--- src/rtl/lsu_pkg.sv ---
// Shared definitions for the load/store unit: RV32I width codes, FSM states
// and the request legality check used when a request is accepted.
package lsu_pkg;

    localparam logic [2:0] F3_B  = 3'b000;
    localparam logic [2:0] F3_H  = 3'b001;
    localparam logic [2:0] F3_W  = 3'b010;
    localparam logic [2:0] F3_BU = 3'b100;
    localparam logic [2:0] F3_HU = 3'b101;

    typedef enum logic [2:0] {
        IDLE  = 3'd0,
        LOAD  = 3'd1,
        MERGE = 3'd2,
        WRITE = 3'd3,
        RESP  = 3'd4
    } lsu_state_e;

    // limit is the first illegal byte address (4 * number of words).
    function automatic logic lsu_req_err(input logic        we,
                                         input logic [2:0]  funct3,
                                         input logic [31:0] addr,
                                         input logic [32:0] limit);
        logic bad;
        bad = 1'b0;
        case (funct3)
            F3_B:    bad = 1'b0;
            F3_BU:   bad = we;
            F3_H:    bad = addr[0];
            F3_HU:   bad = we | addr[0];
            F3_W:    bad = (addr[1:0] != 2'b00);
            default: bad = 1'b1;
        endcase
        if ({1'b0, addr} >= limit) begin
            bad = 1'b1;
        end
        return bad;
    endfunction

endpackage

--- src/rtl/lsu_align.sv ---
// Byte/halfword lane handling: extracts and extends load data from a memory
// word, and merges store data into a word for read-modify-write.
module lsu_align
    import lsu_pkg::*;
(
    input  logic [2:0]  funct3,
    input  logic [1:0]  offset,
    input  logic [31:0] word,
    input  logic [31:0] wdata,
    output logic [31:0] load_data,
    output logic [31:0] store_word
);

    logic [31:0] shifted;
    logic [7:0]  lane_b;
    logic [15:0] lane_h;

    always_comb begin
        shifted = word >> {offset, 3'b000};
        lane_b  = shifted[7:0];
        lane_h  = offset[1] ? word[31:16] : word[15:0];

        load_data = '0;
        case (funct3)
            F3_B:    load_data = {{24{lane_b[7]}}, lane_b};
            F3_BU:   load_data = {24'h0, lane_b};
            F3_H:    load_data = {{16{lane_h[15]}}, lane_h};
            F3_HU:   load_data = {16'h0, lane_h};
            F3_W:    load_data = word;
            default: load_data = '0;
        endcase

        store_word = word;
        case (funct3)
            F3_B: begin
                case (offset)
                    2'd0:    store_word[7:0]   = wdata[7:0];
                    2'd1:    store_word[15:8]  = wdata[7:0];
                    2'd2:    store_word[23:16] = wdata[7:0];
                    default: store_word[31:24] = wdata[7:0];
                endcase
            end
            F3_H: begin
                if (offset[1]) store_word[31:16] = wdata[15:0];
                else           store_word[15:0]  = wdata[15:0];
            end
            F3_W:    store_word = wdata;
            default: store_word = word;
        endcase
    end

endmodule

--- src/rtl/load_store_unit.sv ---
// RV32I load/store unit in front of a word-wide asynchronous-read data memory;
// sub-word stores are done as read-modify-write.
module load_store_unit
    import lsu_pkg::*;
#(
    parameter int MEM_WORDS = 1024
) (
    input  logic        clk,
    input  logic        rst,
    input  logic        req_valid,
    output logic        req_ready,
    input  logic        req_we,
    input  logic [2:0]  req_funct3,
    input  logic [31:0] req_addr,
    input  logic [31:0] req_wdata,
    output logic        rsp_valid,
    input  logic        rsp_ready,
    output logic [31:0] rsp_rdata,
    output logic        rsp_err,
    output logic        mem_we,
    output logic [31:0] mem_addr,
    output logic [31:0] mem_wdata,
    input  logic [31:0] mem_rdata,
    output logic [2:0]  dbg_state
);

    localparam logic [32:0] ADDR_LIMIT = 33'(4 * MEM_WORDS);

    // Handshakes: a transfer happens on a rising edge where valid and ready
    // are both 1; valid never waits for ready, and the response holds its
    // data stable while rsp_valid=1 and rsp_ready=0.

    lsu_state_e  state_q, state_d;
    logic        we_q;
    logic [2:0]  funct3_q;
    logic [31:0] addr_q;
    logic [31:0] wdata_q;
    logic [31:0] rsp_rdata_q;
    logic        rsp_err_q;
    logic [31:0] mem_wdata_q;
    logic        req_err;
    logic [31:0] load_data;
    logic [31:0] store_word;

    assign req_err = lsu_req_err(req_we, req_funct3, req_addr, ADDR_LIMIT);

    lsu_align u_align (
        .funct3     (funct3_q),
        .offset     (addr_q[1:0]),
        .word       (mem_rdata),
        .wdata      (wdata_q),
        .load_data  (load_data),
        .store_word (store_word)
    );

    always_comb begin
        state_d = state_q;
        case (state_q)
            IDLE: begin
                if (req_valid) begin
                    if (req_err)                 state_d = RESP;
                    else if (!req_we)            state_d = LOAD;
                    else if (req_funct3 == F3_W) state_d = WRITE;
                    else                         state_d = MERGE;
                end
            end
            LOAD:    state_d = RESP;
            MERGE:   state_d = WRITE;
            WRITE:   state_d = RESP;
            RESP:    if (rsp_ready) state_d = IDLE;
            default: state_d = IDLE;
        endcase
    end

    always_ff @(posedge clk) begin
        if (rst) begin
            state_q     <= IDLE;
            we_q        <= 1'b0;
            funct3_q    <= '0;
            addr_q      <= '0;
            wdata_q     <= '0;
            rsp_rdata_q <= '0;
            rsp_err_q   <= 1'b0;
            mem_wdata_q <= '0;
        end else begin
            state_q <= state_d;
            case (state_q)
                IDLE: begin
                    if (req_valid) begin
                        we_q        <= req_we;
                        funct3_q    <= req_funct3;
                        addr_q      <= req_addr;
                        wdata_q     <= req_wdata;
                        rsp_err_q   <= req_err;
                        rsp_rdata_q <= '0;
                        if (req_we && req_funct3 == F3_W && !req_err) begin
                            mem_wdata_q <= req_wdata;
                        end
                    end
                end
                LOAD:  rsp_rdata_q <= load_data;
                MERGE: mem_wdata_q <= store_word;
                RESP: begin
                    if (rsp_ready) begin
                        rsp_rdata_q <= '0;
                        rsp_err_q   <= 1'b0;
                    end
                end
                default: ;
            endcase
        end
    end

    // rst gates the strobe combinationally so an aborted WRITE never lands.
    assign mem_we    = (state_q == WRITE) && we_q && !rst;
    assign mem_addr  = (state_q == IDLE) ? 32'h0 : {addr_q[31:2], 2'b00};
    assign mem_wdata = mem_wdata_q;
    assign req_ready = (state_q == IDLE);
    assign rsp_valid = (state_q == RESP);
    assign rsp_rdata = rsp_rdata_q;
    assign rsp_err   = rsp_err_q;
    assign dbg_state = state_q;

endmodule

--- config.mk ---
export PLATFORM = ihp-sg13g2
export DESIGN_NAME = load_store_unit
export DESIGN_NICKNAME = d
export VERILOG_FILES = /design/src/rtl/lsu_pkg.sv /design/src/rtl/lsu_align.sv /design/src/rtl/load_store_unit.sv
export SDC_FILE = /design/constraint.sdc
export NUM_CORES = 1
export LEC_CHECK = 0
export ABC_AREA = 1
export BUFFER_PORTS_ARGS = -buffer_cell sg13g2_buf_1
export CAP_MARGIN = 40
export CORE_ASPECT_RATIO = 2
export CORE_MARGIN = 18
export CORE_UTILIZATION = 60
export DETAILED_ROUTE_END_ITERATION = 8
export HOLD_SLACK_MARGIN = 0.02
export PLACE_DENSITY = 0.95
export SETUP_SLACK_MARGIN = 0.05
export SLEW_MARGIN = 30
export SYNTH_ARGS = -nofsm -noshare
export SYNTH_HDL_FRONTEND = slang
export SYNTH_SLANG_ARGS = --single-unit
--- constraint.sdc ---
create_clock -name clk -period 2 [get_ports clk]
set_clock_uncertainty 0.15 [all_clocks]
set_input_delay 0.1 -clock clk [delete_from_list [all_inputs] [get_ports clk]]
set_output_delay 0.1 -clock clk [all_outputs]
set_load 0.01 [all_outputs]
==> run_results.csv, run 1 <==
group,metric,value,unit
cts,clkTransAtPathRegs,0.03,ns
cts,root_buffer,"buf_8",
floorplan,fp.dieArea,37200,sq um
cells_and_area,nNetsFinal,1698,
floorplan,fp.dieH,255,um
cts,cts.sinks,136,
route,vias,10500,
floorplan,die_w,146,um
route,drtIter0Drc,1329,
setup_path,cp-end-kind,"flop",
route,drtAntennaViolNets,0,
cells_and_area,drive_gt1_share,5.44,%
yosys,syn_area,14400,sq um
sta,rsz0062_at_grt,"yes",
route,firstDrtPassIters,5,
cts,cts_htree_levels,5,
sta,tightest_slew,0.383,ns
cells_and_area,multiInputGateArea,6270,sq um
sta,drv_fanout,1,
pwr,p_leak,398,nW
hold_path,hold_class,"flop to flop",
yosys,syn_avg_cell_area,13.5,sq um
cts,clockBufferDepth,3,
yosys,ys_seq_area_share,46.2,%
cts,numCtsBuffers,49,
sta,setup_viol,0,
pwr,vdd_ir_drop_max,6.52,mV
place,portBuffers,204,
floorplan,io_pins,207,
floorplan,start_util,61.4,%
cts,insertion_delay,0.36,ns
global_route,track_usage,18.4,%
sta,slew_headroom,84.7,%
run_status,status,"complete, but fails checks",
global_route,grt_pass1_vias,9548,
cells_and_area,syn_to_final_growth,39.5,%
global_route,overflow,0,
route,via_per_inst,6.55,
floorplan,rows,57,
yosys,syn_inst,1071,
global_route,antenna_found_initial,0,
sta,tns,0,ns
floorplan,fp.coreArea,23500,sq um
cells_and_area,regArea,6660,sq um
cells_and_area,n_antenna_cell,0,
sta,period_needed,1.95,ns
place,dp_hpwl,30500,um
cts,cts_tree,"done",
sta,finalHoldViolCount,0,
yosys,yosys_warnings,1,
run_status,violations,"max-fanout violations",
pwr,p_per_area,542,nW/um^2
setup_path,cp-start-kind,"input pin",
cells_and_area,final_cell_mix,"293 x buf_1, 227 x nand2_1, 139 x a21oi_1",
sta,maxSlewViolCount,0,
route,routedWlPerCell,31.3,um
global_route,grt_start_max_net_pins,17,
yosys,ys_ff_latch,136,
cells_and_area,fillerInstances,728,
setup_path,worstSetupPathType,"input pin to flop",
sta,fin_ws,0.0498,ns
sta,clock.fmax,513,MHz
place,gp_congestion,0.621,
place,pre_cts_ws,0.142,ns
setup_path,critPathMaxFanout,8,
global_route,grt_pass1_wl,74600,um
cells_and_area,layout_commonest_cell,"buf_1",
yosys,ys_types,28,
setup_path,cp.required,2.07,ns
sta,fin_crit_sh,97.5,%
job,maxCapViolCount,0,
setup_path,critical_path_arrival,2.02,ns
route,wl,50100,um
floorplan,tap_cells,0,
route,drc_errors,0,
[what timing repair did]
item,CTS,global route
endpoints found under the setup margin,0,18
gates resized for setup,0,6
setup buffers,0,1
hold buffers,107,0
endpoints found under the hold margin,134,0
[metrics by stage]
| stage | cell area (sq um) | hold slack, ns | instances | utilization, % | power [W] |
|---|---|---|---|---|---|
| global placement | 16800 | 0.130 | 1435 | 71.5 | 0.00691 |
| CTS | 20100 | 0.117 | 1599 | 85.5 | 0.0106 |
| finish | 20100 | 0.146 | 1600 | 85.6 | 0.0109 |
| floorplan | 15400 | 0.0495 | 1207 | - | 0.00632 |
| detailed placement | 16800 | 0.136 | 1435 | 71.5 | 0.00700 |
| global route | 20100 | 0.135 | 1600 | 85.6 | 0.0113 |
[logic make-up (layout without fill, tap and decap cells)]
kind of cell           Yosys count  in the layout  share of synthesized area (%)
buffers and inverters          193            586                           10.3
and+or+nand+nor                484            484                           26.8
AOI/OAI and AO/OA              256            256                           16.6
DFF                            136            136                           46.2
other                            2            138                          0.101
[area by class of cell]
type | count | area share [%]
Tie cell | 138 | 4.98
Multi-Input combinational cell | 740 | 31.2
Clock inverter | 8 | 0.217
Timing Repair Buffer | 407 | 19.6
Inverter | 122 | 3.40
Clock buffer | 49 | 7.48
Sequential cell | 136 | 33.1
[flip-flops by register name, indices dropped and copies added (netlist names)]
register and flops:
addr_q 32, rsp_err 1, we_q 1, mem_wdata 32, dbg_state 3, rsp_rdata 32
funct3_q 3, wdata_q 32
[synthesized netlist by cell type (all sizes together)]
cell | instances | area (sq um)
o21ai | 93 | 844
nand2 | 239 | 1770
inv | 122 | 684
a21oi | 141 | 1290
a22oi | 13 | 141
nor2 | 98 | 737
a21o | 9 | 114
tiehi | 1 | 7.26
nand3b | 1 | 12.7
and2 | 1 | 9.07
nor2b | 42 | 381
tielo | 1 | 7.26
nand3 | 84 | 762
nor3 | 7 | 70.8
dfrbpq | 136 | 6660
buf | 71 | 806
nor4 | 1 | 10.9
nand4 | 3 | 32.7
nand2b | 8 | 72.6
[path summary, 6_finish.rpt]
kind	startpoint	to	slack [ns]	cells after the start
max reg2reg	dbg_state[0]	mem_wdata[19]	0.14	11
max	req_addr[20]	mem_wdata[19]	0.05	15
min	rsp_rdata[5]	rsp_rdata[5]	0.15	2
min reg2reg	rsp_rdata[5]	rsp_rdata[5]	0.15	2
[routing by layer]
metal	vias to the layer above	global-route usage, %	wire (um)
Metal1	4485	-	-
Metal2	4815	50.7	23100
Metal3	1133	21.2	17400
Metal4	40	6.02	9500
Metal5	-	0	129
[worst max-delay path, stage by stage]
cell and delay, ns:
dlygate4sd3_1 0.39, buf_1 0.10, nor2_1 0.08, nand2_1 0.13, nor2_1 0.10, nand2_2 0.11, nor2_1 0.14, nand3_1 0.11
buf_4 0.11, buf_1 0.13, buf_1 0.15, buf_2 0.15, nand3_1 0.05, nand2_1 0.05, nor2b_1 0.11
[power breakdown]
group	internal [W]	switching, W
clock network	0.00238	0.00106
logic	0.000914	0.00189
registers	0.00441	0.000240
total	0.00771	0.00319
Note: power is estimated with default switching activity, not from simulation.
==> run 2: changes to the inputs <==
--- a/config.mk
+++ b/config.mk
@@ -8,12 +8,14 @@
 export ABC_AREA = 1
 export BUFFER_PORTS_ARGS = -buffer_cell sg13g2_buf_1
 export CAP_MARGIN = 40
+export CELL_PAD_IN_SITES_DETAIL_PLACEMENT = 1
+export CELL_PAD_IN_SITES_GLOBAL_PLACEMENT = 1
 export CORE_ASPECT_RATIO = 2
 export CORE_MARGIN = 18
-export CORE_UTILIZATION = 60
+export CORE_UTILIZATION = 45
 export DETAILED_ROUTE_END_ITERATION = 8
 export HOLD_SLACK_MARGIN = 0.02
-export PLACE_DENSITY = 0.95
+export PLACE_DENSITY = 0.94
 export SETUP_SLACK_MARGIN = 0.05
 export SLEW_MARGIN = 30
 export SYNTH_ARGS = -nofsm -noshare
==> run 2 against run 1 <==
The flow still finishes with violations (max-fanout violations). Non-clock buffer count up 1. Final area down 0.14%. Critical path depth down 1. Total power up 0.92%. Global-route usage down 3.2 points. Flip-flop and latch count unchanged. Die area up 26%. Routed wire length up 6.5%. Sequential power about the same. Critical path type unchanged. Critical endpoint is now mem_wdata[14]. Largest cell class unchanged. Highest routed layer unchanged.
==> run_results.csv, run 2 (same netlist as run 1, synthesis figures left out) <==
group,metric,value,unit
cells_and_area,regArea,6660,sq um
global_route,grt_pass1_wl,78000,um
route,dr_wl_metal3,18400,um
cells_and_area,final_cell_mix,"298 x buf_1, 229 x nand2_1, 139 x a21oi_1",
job,maxCapViolCount,0,
cts,cts.sinks,136,
cells_and_area,syn_to_final_growth,39.3,%
sta,drv_fanout,1,
cells_and_area,drive_gt1_share,5.18,%
cts,cts_htree_levels,5,
global_route,grt_start_max_net_pins,17,
place,dp_hpwl,33500,um
floorplan,io_pins,207,
route,highest_layer,"Metal5",
global_route,track_usage,15.1,%
sta,slew_headroom,86.0,%
hold_path,min-delay-start,"mem_rdata[11]",
place,dp_cells,1436,
sta,clock.fmax,538,MHz
cells_and_area,nNetsFinal,1699,
cells_and_area,multiInputGateArea,6250,sq um
route,wl_metal4,5780,um
sta,period_needed,1.86,ns
setup_path,cp-end-kind,"flop",
cts,insertion_delay,0.37,ns
place,pre_cts_ws,0.191,ns
route,vias,9782,
floorplan,start_util,45.8,%
sta,maxSlewViolCount,0,
setup_path,rr_endpoint,"mem_wdata[14]",
pwr,vdd_ir_drop_max,8.79,mV
setup_path,critPathMaxFanout,7,
sta,fin_crit_sh,92.9,%
run_status,violations,"max-fanout violations",
cells_and_area,layout_commonest_cell,"buf_1",
sta,setup_viol,0,
setup_path,worstSetupPathType,"input pin to flop",
setup_path,critical_path_arrival,1.93,ns
sta,rsz0062_at_grt,"no",
setup_path,worstRegToRegCells,9,
cts,cts_tree,"done",
sta,tightest_slew,0.352,ns
sta,whs,0.0862,ns
setup_path,reg2reg_from,"dbg_state[1]",
hold_path,min_to,"rsp_rdata[11]",
cells_and_area,fillerInstances,2226,
cts,root_buffer,"buf_8",
sta,finalHoldViolCount,0,
route,metal2Wirelength,29100,um
cells_and_area,n_antenna_cell,0,
setup_path,cp-start-kind,"input pin",
floorplan,die_w,163,um
hold_path,min_path_cells,4,
floorplan,tap_cells,0,
place,portBuffers,204,
route,drtIter0Drc,872,
hold_path,hold_class,"input pin to flop",
floorplan,fp.coreArea,31500,sq um
global_route,antenna_found_initial,0,
cells_and_area,instances_no_fill,1601,
floorplan,fp.dieH,289,um
pwr,p_leak,658,nW
setup_path,reg2reg_slack,0.18,ns
cts,clockBufferDepth,3,
sta,fin_ws,0.141,ns
route,drc_errors,0,
place,gp_congestion,0.566,
route,routedWlPerCell,33.4,um
global_route,grt_pass1_vias,9729,
pwr,power.total,0.0110,W
route,wl,53400,um
cts,clkTransAtPathRegs,0.03,ns
run_status,status,"complete, but fails checks",
setup_path,cp.required,2.08,ns
route,drtAntennaViolNets,0,
floorplan,fp.dieArea,47000,sq um
route,via_per_inst,6.11,
global_route,overflow,0,
sta,tns,0,ns
pwr,p_per_area,548,nW/um^2
floorplan,rows,66,
route,firstDrtPassIters,5,
cts,numCtsBuffers,49,
run 2: cell types whose count changed in the layout (fill, tap and decap cells not counted):
cell,previous run,this run
nor3_2,2,1
dlygate4sd3_1,107,105
nor3_1,5,6
dfrbpq_2,0,1
nand2_2,12,10
buf_1,293,298
dfrbpq_1,136,135
buf_2,6,4
nand2_1,227,229
run 2: power breakdown:
group	switching, W	internal, W
clock	0.00114	0.00238
combinational	0.00190	0.000915
sequential	0.000245	0.00441
run 2: worst max-delay path, cell delays in order:
cell,delay (ns)
dlygate4sd3_1,0.39
buf_1,0.12
nand2_1,0.08
nand2_1,0.07
nor2b_1,0.13
nand2_1,0.16
nor2_1,0.13
nand3_1,0.10
buf_4,0.11
buf_1,0.14
buf_1,0.16
nand3_1,0.06
nand2_1,0.07
nor2b_1,0.11
run 2: layout make-up:
class	count	share of cell area, %
flip-flops and latches	136	33.2
multi-input cells	740	31.1
repair buffers	408	19.6
clock buffers	49	7.49
tie cells	138	4.99
inverters	122	3.41
clock inverters	8	0.217
run 2: per-layer routing:
metal,GRT usage (%),up-vias
Metal5,0.0379,-
Metal4,2.98,18
Metal3,17.7,586
Metal2,42.7,4694
Metal1,-,4484
run 2: worst max path at each step:
stage	startpoint	to	slack, ns	cells past startpoint
after floorplan	dbg_state[2]	rsp_rdata[21]	0.68	8
after CTS	dbg_state[0]	mem_wdata[18]	0.12	9
after global placement	req_funct3[0]	mem_wdata[29]	0.33	12
after detailed placement	req_funct3[0]	mem_wdata[15]	0.19	12
final	req_funct3[0]	mem_wdata[14]	0.14	14
after global routing	dbg_state[1]	mem_wdata[14]	0.06	9
run 2: metrics by stage:
stage               utilization [%]  cell area [sq um]
finish                         63.8              20100
global route                   63.8              20100
floorplan                         -              15400
global placement               53.3              16800
CTS                            63.6              20000
detailed placement             53.3              16800
run 2: what timing repair did:
action	in CTS	in global routing
endpoints found under the setup margin	0	43
resized for setup	0	5
hold buffers	105	0
endpoints found under the hold margin	131	0
setup buffers	0	3
==> run 3: changes to the inputs <==
--- a/config.mk
+++ b/config.mk
@@ -13,9 +13,10 @@
 export CORE_ASPECT_RATIO = 2
 export CORE_MARGIN = 18
 export CORE_UTILIZATION = 45
+export CTS_CLUSTER_DIAMETER = 40
 export DETAILED_ROUTE_END_ITERATION = 8
 export HOLD_SLACK_MARGIN = 0.02
-export PLACE_DENSITY = 0.94
+export PLACE_DENSITY_LB_ADDON = 0.1
 export SETUP_SLACK_MARGIN = 0.05
 export SLEW_MARGIN = 30
 export SYNTH_ARGS = -nofsm -noshare
==> run 3 against run 2 <==
Die area is the same. Routed wire length shrank 11%. Maximum frequency grew 3.4%. Sequential power is essentially flat. The run still ends with max-fanout violations unresolved. Count of clock-buffer cells in the layout is the same. Setup slack gained 0.062 ns. Critical path type is now flop to flop. First-iteration DRC count shrank 26%. Largest power group unchanged. Hold slack lost 0.012 ns. Total power shrank 1.6%.
==> run_results.csv, run 3 (same netlist as run 1, synthesis figures left out) <==
group,metric,value,unit
pwr,vdd_ir_drop_max,17.6,mV
route,vias,9197,
route,wl,47500,um
global_route,antenna_found_initial,0,
cts,cts_htree_levels,5,
setup_path,critical_path_arrival,1.90,ns
run_status,status,"complete, but fails checks",
floorplan,fp.coreArea,31500,sq um
cts,root_buffer,"buf_8",
cells_and_area,drive_gt1_share,5.02,%
cells_and_area,instances_no_fill,1613,
setup_path,cp.required,2.10,ns
global_route,track_usage,13.6,%
sta,tightest_slew,0.406,ns
setup_path,critPathMaxFanout,8,
cells_and_area,nNetsFinal,1711,
cts,cts_tree,"done",
sta,clock.fmax,557,MHz
global_route,grt_pass1_vias,9355,
sta,fin_crit_sh,89.8,%
sta,setup_viol,0,
place,dp_hpwl,33600,um
cts,clockBufferDepth,3,
sta,fin_ws,0.203,ns
cts,cts.sinks,136,
setup_path,cp-end-kind,"flop",
setup_path,cp-start-kind,"flop",
sta,whs,0.0738,ns
run_status,violations,"max-fanout violations",
floorplan,fp.dieH,289,um
sta,period_needed,1.80,ns
place,pre_cts_ws,0.218,ns
sta,drv_fanout,1,
place,dp_cells,1449,
cts,numCtsBuffers,49,
setup_path,reg2reg_slack,0.20,ns
cts,insertion_delay,0.38,ns
place,gp_congestion,0.553,
route,firstDrtPassIters,4,
pwr,p_leak,653,nW
route,via_per_inst,5.70,
cells_and_area,layout_commonest_cell,"buf_1",
floorplan,die_w,163,um
sta,slew_headroom,83.8,%
pwr,p_per_area,537,nW/um^2
route,drtIter0Drc,643,
floorplan,start_util,45.8,%
sta,maxSlewViolCount,0,
cells_and_area,final_cell_mix,"310 x buf_1, 229 x nand2_1, 139 x a21oi_1",
job,maxCapViolCount,0,
floorplan,rows,66,
hold_path,hold_class,"input pin to flop",
global_route,grt_start_max_net_pins,17,
sta,tns,0,ns
cells_and_area,syn_to_final_growth,39.9,%
floorplan,tap_cells,0,
route,routedWlPerCell,29.4,um
global_route,grt_pass1_wl,71100,um
cts,clkTransAtPathRegs,0.03,ns
sta,finalHoldViolCount,0,
setup_path,worstSetupPathType,"flop to flop",
sta,rsz0062_at_grt,"no",
route,drtAntennaViolNets,0,
place,portBuffers,204,
floorplan,fp.dieArea,47000,sq um
cells_and_area,n_antenna_cell,0,
global_route,overflow,0,
route,drc_errors,0,
floorplan,io_pins,207,
run 3: layout make-up:
type	instances	area, sq um
Clock buffer	49	1500
Timing Repair Buffer	420	4020
Fill cell	2272	11300
Tie cell	138	1000
Sequential cell	136	6660
Clock inverter	8	43.5
Inverter	122	684
Multi-Input combinational cell	740	6260
run 3: power by group:
group          switching [W]  internal [W]
Combinational        0.00182      0.000930
Sequential          0.000223       0.00441
Clock                0.00106       0.00238
Total                0.00310       0.00772
run 3: worst max-delay path: stages, from the launching register on:
cell and delay [ns]:
dfrbpq_1 0.21, nor2_1 0.18, nand2_2 0.13, nor2_1 0.10, buf_1 0.20, o21ai_1 0.24, a21oi_1 0.10, dlygate4sd3_1 0.37
run 3: metal layers:
metal	routed length [um]	vias to the layer above	global-route usage, %
Metal5	0	-	0
Metal4	3120	0	0.665
Metal3	17600	361	17.6
Metal2	26700	4322	38.3
Metal1	-	4514	-
run 3: final timing paths:
check,startpoint,to,cells after the start
hold reg to reg,addr_q[4],addr_q[4],2
hold / removal,req_valid,rsp_rdata[9],6
setup reg to reg,dbg_state[0],dbg_state[2],7
setup / recovery,dbg_state[0],dbg_state[2],7
run 3: per-stage QoR:
step	area (sq um)	util [%]	total power, W
after floorplan	15400	-	0.00632
after CTS	20100	64.0	0.0107
after global placement	16900	53.6	0.00705
after global routing	20200	64.1	0.0113
after detailed placement	16900	53.6	0.00711
final	20200	64.1	0.0108
run 3: repair_timing:
item / in CTS / in global routing
endpoints found under the hold margin: 135 / 0
setup buffers: 0 / 1
gates resized for setup: 0 / 3
setup endpoints to repair: 0 / 28
hold buffers: 106 / 0
